### config.mk
export PLATFORM = asap7
export DESIGN_NAME = leaf_uplink_arbiter
export DESIGN_NICKNAME = d
export VERILOG_FILES = /design/src/rtl/leaf_uplink_arbiter.sv
export SDC_FILE = /design/constraint.sdc
export NUM_CORES = 1
export LEC_CHECK = 0
export ABC_AREA = 1
export BUFFER_PORTS_ARGS = -buffer_cell BUFx2_ASAP7_75t_R
export CAP_MARGIN = 20
export CORE_MARGIN = 2
export CORE_UTILIZATION = 50
export CORNER = TC
export CTS_BUF_LIST = BUFx4_ASAP7_75t_R BUFx8_ASAP7_75t_R
export DETAILED_ROUTE_END_ITERATION = 8
export PLACE_DENSITY = 0.76
export SYNTH_ARGS = -nofsm -noshare
export SYNTH_HDL_FRONTEND = slang
export SYNTH_SLANG_ARGS = --single-unit
### constraint.sdc
# times in ps, capacitances in fF
create_clock -name clk -period 350 [get_ports clk]
set_input_delay 0 -clock clk [delete_from_list [all_inputs] [get_ports clk]]
set_output_delay 0 -clock clk [all_outputs]
set_load 2 [all_outputs]
### src/rtl/leaf_uplink_arbiter.sv
// Leaf-to-spine uplink: per-source FIFOs, round-robin arbiter, credit-based flow control.
// Optional flit statistics counter enabled by defining LEAF_UPLINK_STATS_EN.
module leaf_uplink_arbiter #(
    parameter int DWIDTH     = 16,
    parameter int NUM_SRC    = 4,
    parameter int FIFO_DEPTH = 4,
    parameter int CREDITS    = 8
) (
    input  logic                        clk,
    input  logic                        reset,
    input  logic [NUM_SRC*DWIDTH-1:0]   src_data,
    input  logic [NUM_SRC-1:0]          src_valid,
    output logic [NUM_SRC-1:0]          src_ready,
    output logic [DWIDTH-1:0]           up_data,
    output logic                        up_valid,
    input  logic                        up_credit,
    output logic [3:0]                  credit_cnt,
    output logic                        err_credit
`ifdef LEAF_UPLINK_STATS_EN
    ,
    output logic [15:0]                 flit_count
`endif
);

    localparam int PW = (FIFO_DEPTH > 1) ? $clog2(FIFO_DEPTH) : 1;
    localparam int CW = $clog2(FIFO_DEPTH + 1);
    localparam int IW = (NUM_SRC > 1) ? $clog2(NUM_SRC) : 1;

    // Handshake: a source flit transfers on a rising edge where src_valid[i] && src_ready[i];
    // up_valid is a one-cycle strobe with no back-pressure, throttled only by credit_cnt.

    logic [NUM_SRC-1:0] w_push;
    logic [NUM_SRC-1:0] w_pop;
    logic [NUM_SRC-1:0] w_nonempty;
    logic [DWIDTH-1:0]  w_head [NUM_SRC];

    logic [IW:0]        w_pick;
    logic               w_grant;
    logic [IW-1:0]      w_grant_idx;
    logic [IW-1:0]      w_rr_next;

    logic [IW-1:0]      r_rr_ptr;
    logic [DWIDTH-1:0]  r_up_data;
    logic               r_up_valid;
    logic [3:0]         r_credit_cnt;
    logic               r_err_credit;

    for (genvar i = 0; i < NUM_SRC; i++) begin : gen_fifo
        logic [PW-1:0]     r_wr_ptr;
        logic [PW-1:0]     r_rd_ptr;
        logic [CW-1:0]     r_count;
        logic [DWIDTH-1:0] r_mem [FIFO_DEPTH];

        assign src_ready[i]  = (r_count != CW'(FIFO_DEPTH));
        assign w_nonempty[i] = (r_count != '0);
        assign w_push[i]     = src_valid[i] & src_ready[i];
        assign w_pop[i]      = w_grant && (w_grant_idx == IW'(i));
        assign w_head[i]     = r_mem[r_rd_ptr];

        always_ff @(posedge clk or negedge reset) begin
            if (!reset) begin
                r_wr_ptr <= '0;
                r_rd_ptr <= '0;
                r_count  <= '0;
            end else begin
                if (w_push[i]) r_wr_ptr <= r_wr_ptr + 1'b1;
                if (w_pop[i])  r_rd_ptr <= r_rd_ptr + 1'b1;
                case ({w_push[i], w_pop[i]})
                    2'b10:   r_count <= r_count + 1'b1;
                    2'b01:   r_count <= r_count - 1'b1;
                    default: r_count <= r_count;
                endcase
            end
        end

        // Storage needs no reset: the cleared pointers and count make stale entries unreachable.
        always_ff @(posedge clk) begin
            if (w_push[i]) r_mem[r_wr_ptr] <= src_data[i*DWIDTH +: DWIDTH];
        end
    end

    // First non-empty source at or after start; MSB flags that one was found.
    function automatic logic [IW:0] rr_pick(input logic [NUM_SRC-1:0] ne, input logic [IW-1:0] start);
        logic [IW:0] sel;
        int          c;
        sel = '0;
        for (int k = NUM_SRC - 1; k >= 0; k--) begin
            c = int'(start) + k;
            if (c >= NUM_SRC) c = c - NUM_SRC;
            if (ne[c[IW-1:0]]) sel = {1'b1, c[IW-1:0]};
        end
        return sel;
    endfunction

    assign w_pick      = rr_pick(w_nonempty, r_rr_ptr);
    assign w_grant_idx = w_pick[IW-1:0];
    assign w_grant     = w_pick[IW] && (r_credit_cnt != '0);
    assign w_rr_next   = (w_grant_idx == IW'(NUM_SRC - 1)) ? '0 : w_grant_idx + 1'b1;

    always_ff @(posedge clk or negedge reset) begin
        if (!reset) begin
            r_rr_ptr     <= '0;
            r_up_data    <= '0;
            r_up_valid   <= 1'b0;
            r_credit_cnt <= 4'(CREDITS);
            r_err_credit <= 1'b0;
        end else begin
            r_up_valid <= w_grant;
            if (w_grant) begin
                r_up_data <= w_head[w_grant_idx];
                r_rr_ptr  <= w_rr_next;
            end
            case ({w_grant, up_credit})
                2'b10: r_credit_cnt <= r_credit_cnt - 1'b1;
                2'b01: begin
                    // A return beyond the spine FIFO depth means the peer miscounted.
                    if (r_credit_cnt == 4'(CREDITS)) r_err_credit <= 1'b1;
                    else                             r_credit_cnt <= r_credit_cnt + 1'b1;
                end
                default: r_credit_cnt <= r_credit_cnt;
            endcase
        end
    end

`ifdef LEAF_UPLINK_STATS_EN
    logic [15:0] r_flit_count;

    always_ff @(posedge clk or negedge reset) begin
        if (!reset)       r_flit_count <= '0;
        else if (w_grant) r_flit_count <= r_flit_count + 16'd1;
    end

    assign flit_count = r_flit_count;
`endif

    assign up_data    = r_up_data;
    assign up_valid   = r_up_valid;
    assign credit_cnt = r_credit_cnt;
    assign err_credit = r_err_credit;

endmodule
# --- Word level (Yosys, flattened, before mapping) ---
# Memory sizes are Yosys's and may differ from the RTL's.
# Index checks and enable logic that the tools add are counted.
totals:
  regBits: 52
  ramBits: 256
  inputBits: 71
  output_inout_bits: 26
  wordCells: 132
  n_memories: 4
classes:
  add_sub_neg: 26
  order_cmp: 9
  eq_ne: 19
  n_mux: 34
  bitwise: 5
  reduce_logical: 18
memory_table:
  columns: ["name", "depth", "word_bits", "rd", "rd_clocked_by_memory_dff", "write_ports", "line", "source"]
  rows:
  - ["gen_fifo[0].r_mem", 4, 16, 1, 0, 1, "52", "logic [DWIDTH-1:0] r_mem [FIFO_DEPTH];"]
  - ["gen_fifo[1].r_mem", 4, 16, 1, 0, 1, "52", null]
  - ["gen_fifo[2].r_mem", 4, 16, 1, 0, 1, "52", null]
  - ["gen_fifo[3].r_mem", 4, 16, 1, 0, 1, "52", null]
op_table:
  columns: ["op", "n"]
  rows:
  - ["binary-select mux 16 bit (select 2 bit)", 1]
  - ["2-to-1 mux 16 bit", 2]
  - ["case mux 3 bit (2 select lines)", 4]
  - ["adder 2 x 1 -> 2 bit, second input constant", 9]
  - ["equality test 2 bit, second input constant", 7]
  - ["adder 3 x 1 -> 3 bit, second input constant", 4]
  - ["equality test 2 x 1 -> 1 bit, second input constant", 6]
  - ["greater-or-equal comparator 3 bit, second input constant", 4]
  - ["less-than comparator 2 x 3 -> 1 bit, second input constant", 4]
  - ["2-to-1 mux 1 bit", 12]
  - ["2-to-1 mux 3 bit", 4]
  - ["!= test 3 bit, second input constant", 4]
  - ["nonzero test 3 bit", 4]
  - ["subtractor 3 x 1 -> 3 bit, second input constant", 4]
  - ["2-to-1 mux 2 bit", 5]
  - ["nonzero test 2 bit", 5]
  - ["binary-select mux 1 bit (select 2 bit)", 4]
  - ["case mux 4 bit (2 select lines)", 1]
  - ["subtractor 2 x 1 -> 2 bit, second input constant", 4]
  - ["adder 2 x 2 -> 3 bit, second input constant", 2]
  - ["logical AND 1 bit", 5]
  - ["adder 4 x 1 -> 4 bit, second input constant", 1]
  - ["AND 1 bit", 4]
  - ["equality test 4 bit, second input constant", 1]
  - ["other kinds (9)", 10]

# --- Logic depth before layout (Yosys ltp) ---
# Gate-level depths: netlist (run 1).
depth:
  word_depth: 13
  depth_mapped: 14
  mapped_depth_nobuf: 12

# --- Worst setup path before layout (run 1) ---
# Ideal clock, no wire load.
synth_timing:
  path_type: "register to register"
  start: "reg gen_fifo[1].r_count[0]"
  end: "reg r_credit_cnt[3] (netlist: credit_cnt[3])"
  setup_ps: 19.2
  t_arrival_ps: 374.7
  required_ps: 330.8
  setup_slack_ps: -43.9
  stages_incl_launch_ff: 14
  path_buffers: 1
  period_less_slack_ps: 393.9
  cell_sequence: "DFFASRHQNx1 > NAND2x1 > OAI21x1 > AND2x2 > AND2x2 > AO21x1 > BUFx3 > NAND2x2 > FAx1 > FAx1 > NOR2x1 > AO21x1 > NOR2x1 > AO21x1"
synth_between:
  elab_chain_len: 11
  elab_cells_between_ends: 20
  cone_classes: "eq/ne: 3; mux: 13; reduce/logical: 4"
synth_lines:
  columns: ["element", "line", "source"]
  rows:
  - ["from (decl)", "51", "logic [CW-1:0] r_count;"]
  - ["from (signal assigned)", "69", "2'b10: r_count <= r_count + 1'b1;"]
  - ["from (signal assigned)", "70", "2'b01: r_count <= r_count - 1'b1;"]
  - ["from (signal assigned)", "71", "default: r_count <= r_count;"]
  - ["nonzero test 3 bit *", "55", "assign w_nonempty[i] = (r_count != '0);"]
  - ["binary-select mux 1 bit (select 2 bit)", "90", "if (ne[c[IW-1:0]]) sel = {1'b1, c[IW-1:0]};"]
  - ["2-to-1 mux 1 bit (implied by the code)", "90", null]
  - ["2-to-1 mux 3 bit (3 in a row)", "90", null]
  - ["2-to-1 mux 3 bit *", "90", null]
  - ["logical AND 1 bit *", "97", "assign w_grant = w_pick[IW] && (r_credit_cnt != '0);"]
  - ["equality test 2 x 1 -> 1 bit or equality test 2 bit (tied branches)", "113", "case ({w_grant, up_credit})"]
  - ["!= test 2 bit (no line) or nonzero test 2 bit (tied branches)", null, null]
  - ["AND reduction 2 bit (no line)", null, null]
  - ["to (signal assigned)", "114", "2'b10: r_credit_cnt <= r_credit_cnt - 1'b1;"]
  - ["to (signal assigned)", "118", "else r_credit_cnt <= r_credit_cnt + 1'b1;"]
  - ["to (signal assigned)", "120", "default: r_credit_cnt <= r_credit_cnt;"]
  - ["to (decl)", "45", "logic [3:0] r_credit_cnt;"]
# Mark *: on every way between the ends. The rest lies on a longest branch, timed or not. The select of a mux whose other input is x is not followed.
# A chain may end at the register's enable or synchronous reset.

# --- Worst setup path after layout (run 1) ---
layout_timing:
  start: "reg r_rr_ptr[0]"
  end: "reg r_up_data[13] (netlist: up_data[13])"
layout_between:
  elab_chain_len: 13
  elab_cells_between_ends: 32
  cone_classes: "add/sub: 7; order compare: 4; mux: 19; bitwise: 1; reduce/logical: 1"
layout_lines:
  columns: ["element", "line", "source"]
  rows:
  - ["from (decl)", "42", "logic [IW-1:0] r_rr_ptr;"]
  - ["from (signal assigned)", "111", "r_rr_ptr <= w_rr_next;"]
  - ["adder 2 x 2 -> 3 bit", "88", "c = int'(start) + k;"]
  - ["greater-or-equal comparator 3 bit or subtractor 2 x 1 -> 2 bit (tied branches)", "89", "if (c >= NUM_SRC) c = c - NUM_SRC;"]
  - ["2-to-1 mux 2 bit", "89", null]
  - ["binary-select mux 1 bit (select 2 bit)", "90", null]
  - ["2-to-1 mux 1 bit (implied by the code)", "90", null]
  - ["2-to-1 mux 3 bit (3 in a row)", "90", null]
  - ["2-to-1 mux 3 bit *", "90", null]
  - ["inverter 2 -> 3 bit (implied by the code)", "110", "r_up_data <= w_head[w_grant_idx];"]
  - ["binary-select mux 16 bit (select 2 bit)", "110", null]
  - ["2-to-1 mux 16 bit (implied by the code) (2 in a row)", "110", null]
  - ["to (signal assigned)", "110", null]
  - ["to (decl)", "43", "logic [DWIDTH-1:0] r_up_data;"]
# Marked as above.

==> results of run 1 <==
==> synthesized netlist by cell type <==
master and number:
XNOR2x1 1, DFFASRHQNx1 52, NAND3x1 9, BUFx4f 2, AND2x2 109, XNOR2x2 1, AOI211x1 2, OR3x1 24
OAI21x1 27, AOI221x1 1, FAx1 2, XOR2x1 2, BUFx12f 1, TIEHIx1 1, AOI22x1 3, NAND2x2 2
NAND3x2 1, NOR2x1 177, BUFx2 93, AND4x1 1, NAND2x1 151, OR2x2 1, INVx1 93, OA21x2 176
INVx2 4, XOR2x2 17, DFFHQNx1 256, AND3x1 6, AOI21x1 37, BUFx3 4, BUFx6f 1, AO21x1 392
NOR2x2 3, INVx8 1
==> cell families after synthesis <==
logic type | Yosys count | share of synthesized area [%]
compound gates | 638 | 28.3
simple gates | 484 | 20.3
xor+xnor | 21 | 1.59
fa+ha+maj | 2 | 0.190
other cells | 1 | 0.0204
buf+inv | 199 | 5.69
flops | 308 | 44.0
==> how the worst max path moves through the flow <==
stage          slack, ps                          startpoint  cells past startpoint                                 end
3_3_place_gp         -22             r_rr_ptr[0]$_DFFE_PN0P_                     14  gen_fifo[2].r_count[0]$_DFFE_PN0P_
4_1_cts              -23  gen_fifo[2].r_count[0]$_DFFE_PN0P_                     12  gen_fifo[2].r_count[2]$_DFFE_PN0P_
3_5_place_dp         -26             r_rr_ptr[0]$_DFFE_PN0P_                     13             up_data[12]$_DFFE_PN0P_
5_1_grt              -38             r_rr_ptr[0]$_DFFE_PN0P_                     13              up_data[7]$_DFFE_PN0P_
6_report             -27             r_rr_ptr[0]$_DFFE_PN0P_                     12             up_data[13]$_DFFE_PN0P_
2_1_floorplan        -35  gen_fifo[1].r_count[1]$_DFFE_PN0P_                     13           credit_cnt[3]$_DFFE_PN1P_
==> what timing repair did <==
action / CTS / global route
resized for setup: 11 / 17
setup buffers: 13 / 8
setup endpoints to repair: 38 / 72
gates cloned: 3 / 2
hold buffers: 382 / 0
pin swaps: 35 / 21
endpoints found under the hold margin: 330 / 0
==> tightest hold or removal path: stages <==
cell and delay (ps):
BUFx2 13, BUFx2 15, BUFx2 16, BUFx2 20
NOR2x1 15, OAI21x1 26, OAI21x1 11
==> final cells by class <==
cell class                 instances  area, um^2
fill                            2055         151
tap                              152        4.43
multi-input combinational       1146         109
clock buffer                      59        8.94
timing repair buffer             611        48.4
sequential                       308        94.4
inverter                          98        4.58
clock inverter                     7       0.452
tie                               52        2.27
==> state kept, by name (all words and copies together), names as in the netlist, 2 cells and up <==
register,count
gen_fifo.r_wr_ptr,8
gen_fifo.r_count,12
r_rr_ptr,2
credit_cnt,4
gen_fifo.r_rd_ptr,8
up_data,16
gen_fifo.r_mem,256
==> power groups by stage <==
stage | sequential [W] | clock [W] | combinational, W
final | 0.00237 | 0.000861 | 0.00454
after floorplan | 0.00237 | 0 | 0.00347
after CTS | 0.00236 | 0.000864 | 0.00446
after global routing | 0.00240 | 0.000900 | 0.00473
after global placement | 0.00239 | 0 | 0.00414
after detailed placement | 0.00239 | 0 | 0.00418
==> per-layer routing <==
metal  track usage [%]  vias to the layer above  part of all wire [%]
M7                   0                        -                     0
M2                21.8                     8913                    37
M1                   -                     6617                     -
M3                19.4                      934                    50
M5                1.96                        0                   2.7
M6                   0                        0                     0
M4                2.32                      125                    11
==> per-stage QoR <==
| stage | instances | instance area [um^2] | power [W] | TNS [ps] |
|---|---|---|---|---|
| after floorplan | 1704 | 217 | 0.00584 | -639 |
| after global placement | 1961 | 232 | 0.00652 | -524 |
| after detailed placement | 1961 | 232 | 0.00657 | -694 |
| after CTS | 2424 | 271 | 0.00769 | -574 |
| after global routing | 2433 | 272 | 0.00803 | -1131 |
| final | 2433 | 272 | 0.00777 | -705 |
==> summary.txt, run 1 <==
GP Congestion - 0.569
WL M4 - 514 um
Crit Path Max Fanout - 7
WS Path Type - reg2reg
hold wc startpoint - up_credit
PD cells - 28500 mW/mm^2
Cell Chain, Critical Path - BUFx6f, INVx8, OAI21x1, AOI21x1, NOR2x2, BUFx6f, AOI21x1, NOR2x2, BUFx3, OR3x1, AND2x4, AOI21x1
Worst R2R Start - r_rr_ptr[0]$_DFFE_PN0P_
worst-skew pair later-pin latency - 101 ps
Ports - 97
DRT M2 WL - 1810 um
worst reg2reg endpoint - up_data[13]$_DFFE_PN0P_
maximum number of pins on one net before global-route repair - 53
Vias - 16600
Detailed Routing Iterations Pass 1 - 6
internal power - 0.00494 W
Seq/Total Area, Yosys - 44.0%
Initial Util - 50.7%
Min-Delay Path Class - in2reg
Yosys cell types - 34
CP endpoint kind - flop
HPWL after DPL - 3040 um
Pleak - 223 nW
GRT overflow - 0
Final Max Tran Viols - 0
Layout Nets - 2329
peak supply drop - 11.9 mV
Worst R2R Setup Slack - -27 ps
switching power - 0.00283 W
CP Buf/Inv Count - 4
CTS tree - built
Slowest-stage cell, CP - DFFASRHQNx1
# setup viols final - 37
min Tclk post-route - 377 ps
hold endpoint - credit_cnt[1]$_DFFE_PN0P_
layout cell share with drive strength beyond 1 - 44.2%
switch share - 36.5%
Clk network pwr share - 11.1%
max_cap viols - 0
Root Driver - BUFx4
Worst-path clk slew - 15 ps
H-tree level count - 2
IO Port Bufs - 96
post-layout util - 64.4%
Via density - 6.82
most common cell after layout, fill and taps aside - BUFx2
Yosys reg bits - 308
CP max stage delay - 60 ps
min setup slack post-route - -27.5 ps
Core ar. - 423 um^2
pre-CTS setup slack - -25.9 ps
mapped cell area - 215 um^2
CP most frequent cell - AOI21x1
Max Clock Freq - 2650 MHz
status - finished with violations
wire length per cell - 2.00 um
final setup skew - 7.78 ps
Gate power share - 58.4%
initial detailed-routing violation count - 350
# diodes - 0
failing checks - negative setup slack
Ys Warns - 1
reg2reg path depth - 12
die extent in y - 24.7 um
first-pass GRT wire length - 7700 um
Total Wirelength - 4870 um
post-synth top area share - 34.8%
syn avg cell area - 0.130 um^2
Sink Count - 308
Startpoint Class - flop
Sequential Power Share - 30.5%
endpoints failing hold - 0
ANT nets after route - 0
CTS max path bufs - 3
vias in the first global route - 15400
final hold slack - 3.96 ps
Slew HR - 22.1%
Worst path top cell family by delay - simple AND/OR/NAND/NOR gates
Post-Synthesis Cells - 1653
M3 Routed Length - 2410 um
total CTS buffers - 39
Die Wd - 24.7 um
row count - 76
worst hold path cell count - 7
GRT Total Usage - 9.38%
CP arrival - 456 ps
DRC violations left - 0
synth top area cells - DFFHQNx1 35%, AO21x1 16%, DFFASRHQNx1 9.2%
area grow syn2layout - 26.9%
die footprint - 611 um^2
most frequent cells in the layout - 477 x BUFx2, 391 x AO21x1, 256 x DFFHQNx1
RSZ-0062 raised after global routing - true
critical path required time - 429 ps
period utilisation layout - 108%
worst slew pin tran - 249 ps
area leader, netlist - DFFHQNx1
Note: power is estimated with default switching activity, not from simulation.
==> run 2: changes to the inputs <==
TNS_END_PERCENT = 20   (was unset)
==> run 2 against run 1 <==
The run still ends with negative setup slack unresolved. Via count fell by 0.34%. Critical path type unchanged. Total power decreased by 0.28%. Core utilization increased by 0.14 points. Critical path depth rose by 1. Non-clock buffer count up 22. Largest power group unchanged. Sequential cell count stayed put. Count of clock-buffer cells in the layout is 3 lower. Combinational power hardly changed. Critical endpoint is now gen_fifo[3].r_rd_ptr[1]$_DFFE_PN0P_. Sequential share of layout area shrank 0.074 points.
==> summary.txt, run 2 (same netlist as run 1, synthesis figures left out) <==
status - finished with violations
failing checks - negative setup slack
maximum number of pins on one net before global-route repair - 37 (-30%)
fillers - 2075 (+0.97%)
Slowest-stage cell, CP - DFFASRHQNx1
Crit Path Max Fanout - 12 (+5)
worst slew pin tran - 181 ps (-68.6 ps)
total CTS buffers - 38 (-2.6%)
# diodes - 0 (unchanged)
RSZ-0062 raised after global routing - true
M3 Routed Length - 2460 um (+1.8%)
WL M4 - 448 um (-13%)
CP Buf/Inv Count - 4 (unchanged)
worst-skew pair later-pin latency - 99 ps (-2 ps)
Min-Delay Path Class - in2reg
first-pass GRT wire length - 7790 um (+1.1%)
DRC violations left - 0 (unchanged)
Initial Util - 50.7% (unchanged)
Die Wd - 24.7 um (unchanged)
Via density - 6.75 (-1.0%)
wire length per cell - 1.99 um (-0.55%)
CP endpoint kind - flop
most common cell after layout, fill and taps aside - BUFx2
Sink Count - 308 (unchanged)
peak supply drop - 12.9 mV (+8.6%)
register area - 94.4 um^2 (unchanged)
endpoints failing hold - 0 (unchanged)
area grow syn2layout - 27.2%
PD cells - 28400 mW/mm^2 (-0.49%)
die footprint - 611 um^2 (unchanged)
Layout Nets - 2349 (+0.86%)
H-tree level count - 2 (unchanged)
placed insts - 1967 (+0.31%)
GRT M4 Usage - 1.87% (-0.45 points)
period utilisation layout - 107% (-0.42 points)
CTS max path bufs - 3 (unchanged)
M2 Track Usage GR - 21.4% (-0.34 points)
post-layout util - 64.5% (+0.14 points)
IO Port Bufs - 96 (unchanged)
total power - 0.00775 W (-0.28%)
CP max stage delay - 59 ps (about the same)
# setup viols final - 39 (+5.4%)
Largest register FFs - 256 (unchanged)
min Tclk post-route - 376 ps (-1.48 ps)
Slew HR - 43.6% (+21 points)
Worst path top cell family by delay - simple AND/OR/NAND/NOR gates
Worst-path clk slew - 15 ps (about the same)
critical path required time - 429 ps (about the same)
Most flops, register - gen_fifo.r_mem
row count - 76 (unchanged)
Non-Filler Instances - 2450 (+0.70%)
Cell Chain, Critical Path - BUFx6f, XNOR2x1, INVx2, AOI21x1, INVx2, NAND2x1, OAI21x1, NOR2x2, NOR2x2, BUFx6f, NAND2x2, NOR2x1, XOR2x2
most frequent cells in the layout - 502 x BUFx2, 391 x AO21x1, 256 x DFFHQNx1
vias in the first global route - 15700 (+1.9%)
GP Congestion - 0.582 (+2.1%)
Root Driver - BUFx4
DRT M2 WL - 1790 um (-1.1%)
Vias - 16500 (-0.34%)
HPWL after DPL - 3130 um (+2.8%)
pre-CTS setup slack - -24.3 ps (+1.57 ps)
final setup skew - 7.44 ps (-0.336 ps)
ANT nets after route - 0 (unchanged)
M3 Track Usage GR - 20.1% (+0.69 points)
GRT busiest layer - M2
Ports - 97 (unchanged)
min setup slack post-route - -26.0 ps (+1.48 ps)
GRT Total Usage - 9.50% (+0.13 points)
Detailed Routing Iterations Pass 1 - 4 (-2)
die extent in y - 24.7 um (unchanged)
area of the multi-input gates - 109 um^2 (-0.35%)
Max Clock Freq - 2660 MHz (+0.39%)
Core ar. - 423 um^2 (unchanged)
GRT overflow - 0 (unchanged)
Pleak - 223 nW (about the same)
layout cell share with drive strength beyond 1 - 44.5% (+0.28 points)
Post-Route Setup TNS - -596 ps (+109 ps)
CP arrival - 455 ps (-2 ps)
max_cap viols - 0 (unchanged)
WS Path Type - reg2reg
Startpoint Class - flop
initial detailed-routing violation count - 284 (-19%)
CTS tree - built
Total Wirelength - 4870 um (+0.14%)
Final Max Tran Viols - 0 (unchanged)
## run 2: cell types whose count changed in the layout (fill, tap and decap cells not counted), moves of 3 or more
cell | before | now
AND2x2 | 103 | 107
AND2x4 | 6 | 2
BUFx2 | 477 | 502
BUFx4 | 19 | 16
BUFx4f | 4 | 1
INVx1 | 86 | 89
INVx2 | 14 | 10
## run 2: final timing paths
kind	start	end	slack, ps	cells after the start
hold reg to reg	err_credit$_DFFE_PN0P_	err_credit$_DFFE_PN0P_	57	1
min in group asynchronous	reset	up_data[4]$_DFFE_PN0P_	16	8
hold / removal	up_credit	credit_cnt[2]$_DFFE_PN0P_	5	7
setup reg to reg	r_rr_ptr[0]$_DFFE_PN0P_	gen_fifo[3].r_rd_ptr[1]$_DFFE_PN0P_	-26	13
setup / recovery	r_rr_ptr[0]$_DFFE_PN0P_	gen_fifo[3].r_rd_ptr[1]$_DFFE_PN0P_	-26	13
max in group asynchronous	reset	credit_cnt[3]$_DFFE_PN1P_	219	8
## run 2: report_power, final
group,switching [W],internal [W],total (W)
logic,0.00211,0.00243,0.00454
clock network,0.000365,0.000469,0.000834
registers,0.000352,0.00202,0.00237
total,0.00282,0.00492,0.00775
## run 2: tightest hold or removal path, cell delays in order
cell and delay (ps):
BUFx2 13, BUFx2 15, BUFx2 16, BUFx2 20, NOR2x1 15, OAI21x1 25
OAI21x1 11
## run 2: area by class of cell
cell class                 count  share of cell area (%)
multi-input combinational   1145                    39.8
sequential                   308                    34.6
timing repair buffer         633                    18.3
clock buffer                  56                    3.16
inverter                      98                    1.66
tap                          152                    1.62
tie                           52                   0.833
clock inverter                 6                   0.144
## run 2: layer usage
layer	vias up	share of wire, %
M7	-	0
M6	0	0.021
M5	4	3.7
M4	151	9.2
M3	873	50
M2	8854	37
M1	6650	-
## run 2: per-stage QoR
step	hold WS (ps)	area, um^2
global placement	29.8	232
finish	4.79	273
detailed placement	30.1	232
floorplan	-26.7	217
global route	1.96	273
CTS	0.0500	272
## run 2: what timing repair did
action                     CTS  global route
setup endpoints to repair   41            54
pin swaps                   20            13
gates resized for setup      6             7
hold endpoints to repair   313             0
setup buffers               11             4
hold buffers               406             0
==> run 3: changes to the inputs <==
BUFFER_PORTS_ARGS = unset   (was -buffer_cell BUFx2_ASAP7_75t_R)
DONT_BUFFER_PORTS = 1   (was unset)
PLACE_DENSITY = 0.74   (was 0.76)
==> run 3 against run 2 <==
Critical path depth unchanged. Sequential cell count unchanged. Combinational power down 3%. The run still ends with negative setup slack unresolved. First-iteration DRC count down 1.1%.
==> summary.txt, run 3 (same netlist as run 1, synthesis figures left out) <==
status - finished with violations
failing checks - negative setup slack
worst slew pin tran - 251 ps (+70.2 ps)
min setup slack post-route - -25.6 ps (+0.415 ps)
Cell Chain, Critical Path - BUFx6f, XNOR2x1, INVx2, AOI21x1, INVx2, NAND2x1, OAI21x1, NOR2x2, NOR2x2, BUFx6f, AO21x1, AO21x1, AOI21x1
hold wc startpoint - up_credit
max layer used - M5
Core ar. - 423 um^2 (unchanged)
Layout Nets - 2294 (-2.3%)
final setup skew - 8.23 ps (+0.788 ps)
most frequent cells in the layout - 454 x BUFx2, 391 x AO21x1, 256 x DFFHQNx1
M3 Routed Length - 2330 um (-5.2%)
GRT Total Usage - 9.29% (-0.22 points)
PD cells - 28300 mW/mm^2 (-0.19%)
CTS tree - built
first-pass GRT wire length - 7570 um (-2.8%)
Min-Delay Path Class - in2reg
HPWL after DPL - 3030 um (-3.0%)
Crit path depth - 13 (unchanged)
Root Driver - BUFx4
post-layout util - 63.6% (-0.87 points)
CP max stage delay - 59 ps (about the same)
Detailed Routing Iterations Pass 1 - 4 (unchanged)
DRC violations left - 0 (unchanged)
Sink Count - 308 (unchanged)
wire length per cell - 2.02 um (+1.3%)
Post-Route Setup TNS - -738 ps (-142 ps)
Worst path top cell family by delay - compound AO/OA/AOI/OAI gates
worst hold path cell count - 8 (+1)
Ports - 97 (unchanged)
worst-skew pair later-pin latency - 100 ps (about the same)
Worst R2R Start - r_rr_ptr[0]$_DFFE_PN0P_
Slew HR - 21.6% (-22 points)
critical path required time - 429 ps (about the same)
layout cell share with drive strength beyond 1 - 43.3% (-1.2 points)
peak supply drop - 9.37 mV (-27%)
CP endpoint kind - flop
Crit Path Max Fanout - 16 (+4)
die footprint - 611 um^2 (unchanged)
Slowest-stage cell, CP - DFFASRHQNx1
Largest register FFs - 256 (unchanged)
WL M4 - 503 um (+12%)
RSZ-0062 raised after global routing - true
fillers - 2053 (-1.1%)
total CTS buffers - 37 (-2.6%)
Worst R2R Setup Slack - -26 ps (about the same)
Die Wd - 24.7 um (unchanged)
most common cell after layout, fill and taps aside - BUFx2
Worst-path clk slew - 16 ps (about the same)
GP Congestion - 0.582 (about the same)
period utilisation layout - 107% (-0.12 points)
Pleak - 219 nW (-1.6%)
endpoints failing hold - 0 (unchanged)
DRT M2 WL - 1870 um (+4.9%)
vias in the first global route - 14700 (-6.2%)
# setup viols final - 86 (+120%)
H-tree level count - 2 (unchanged)
WS Path Type - reg2reg
initial detailed-routing violation count - 281 (-1.1%)
Startpoint Class - flop
CP Buf/Inv Count - 4 (unchanged)
GRT overflow - 0 (unchanged)
CP arrival - 454 ps (about the same)
Total Wirelength - 4840 um (-0.72%)
ANT nets after route - 0 (unchanged)
CTS max path bufs - 3 (unchanged)
maximum number of pins on one net before global-route repair - 53 (+43%)
die extent in y - 24.7 um (unchanged)
reg2reg path depth - 13 (unchanged)
# diodes - 0 (unchanged)
Vias - 16400 (-0.75%)
area grow syn2layout - 25.5%
Via density - 6.83 (+1.3%)
max_cap viols - 0 (unchanged)
Most flops, register - gen_fifo.r_mem
IO Port Bufs - 0 (-100%)
Final Max Tran Viols - 0 (unchanged)
Critical path origin - r_rr_ptr[0]$_DFFE_PN0P_
hold endpoint - credit_cnt[1]$_DFFE_PN0P_
row count - 76 (unchanged)
min Tclk post-route - 376 ps (-0.415 ps)
total power - 0.00763 W (-1.5%)
worst reg2reg endpoint - up_data[12]$_DFFE_PN0P_
Max Clock Freq - 2660 MHz (+0.11%)
Initial Util - 50.7% (unchanged)
-- run 3: changes by cell type in the layout (fill, tap and decap cells not counted), sizes merged --
cell	change
BUF	-52
INV	+3
-- run 3: layer usage --
metal	global-route usage, %	vias up
M7	0	-
M6	0	0
M5	2.01	0
M4	2.37	115
M3	18.6	888
M2	22.3	8858
M1	-	6547
-- run 3: where the power goes --
group / internal, W / leakage, nW / switching, W
Clock: 0.000467 / 11.9 / 0.000370
Combinational: 0.00234 / 139 / 0.00207
Sequential: 0.00202 / 67.8 / 0.000355
-- run 3: worst max path at each step --
stage          slack (ps)                                  end
5_1_grt               -33  gen_fifo[3].r_rd_ptr[1]$_DFFE_PN0P_
4_1_cts               -22            credit_cnt[3]$_DFFE_PN1P_
2_1_floorplan         -35            credit_cnt[3]$_DFFE_PN1P_
3_5_place_dp          -22            credit_cnt[3]$_DFFE_PN1P_
3_3_place_gp          -16              up_data[12]$_DFFE_PN0P_
6_report              -26              up_data[12]$_DFFE_PN0P_
-- run 3: cell type report --
class                   count  area, um^2  share of cell area, %
clock buffers              58        8.62                   3.20
clock inverters             9       0.554                  0.206
inverters                  98        4.52                   1.68
multi-input cells        1145         109                   40.3
flip-flops and latches    308        94.4                   35.0
well taps                 152        4.43                   1.65
tie cells                  52        2.27                  0.844
repair buffers            579        46.1                   17.1
-- run 3: metrics by stage --
stage | hold WS [ps] | setup WS, ps | cell area [um^2] | std cells
after floorplan | -26.7 | -35.3 | 217 | 1704
after global placement | -18.8 | -15.5 | 226 | 1873
after detailed placement | -19.0 | -21.5 | 226 | 1873
after CTS | -78.4 | -22.0 | 264 | 2332
after global routing | 4.97 | -33.2 | 269 | 2401
final | 10.7 | -25.6 | 269 | 2401
-- run 3: worst register-to-register path: cells and delay by family, from the launching register on --
| kind | cells | stage delay (ps) |
|---|---|---|
| buffers and inverters | 4 | 91 |
| xor gates and xnor gates | 1 | 27 |
| AOI/OAI and AO/OA | 5 | 113 |
| DFF | 1 | 59 |
| and+or+nand+nor | 3 | 67 |
-- run 3: timing repair --
| action | in CTS | in global routing |
|---|---|---|
| endpoints found under the hold margin | 332 | 84 |
| resized for setup | 9 | 9 |
| setup endpoints to repair | 37 | 121 |
| cloned | 0 | 1 |
| pin swaps | 35 | 12 |
| setup buffers | 2 | 4 |
| hold buffers | 390 | 65 |
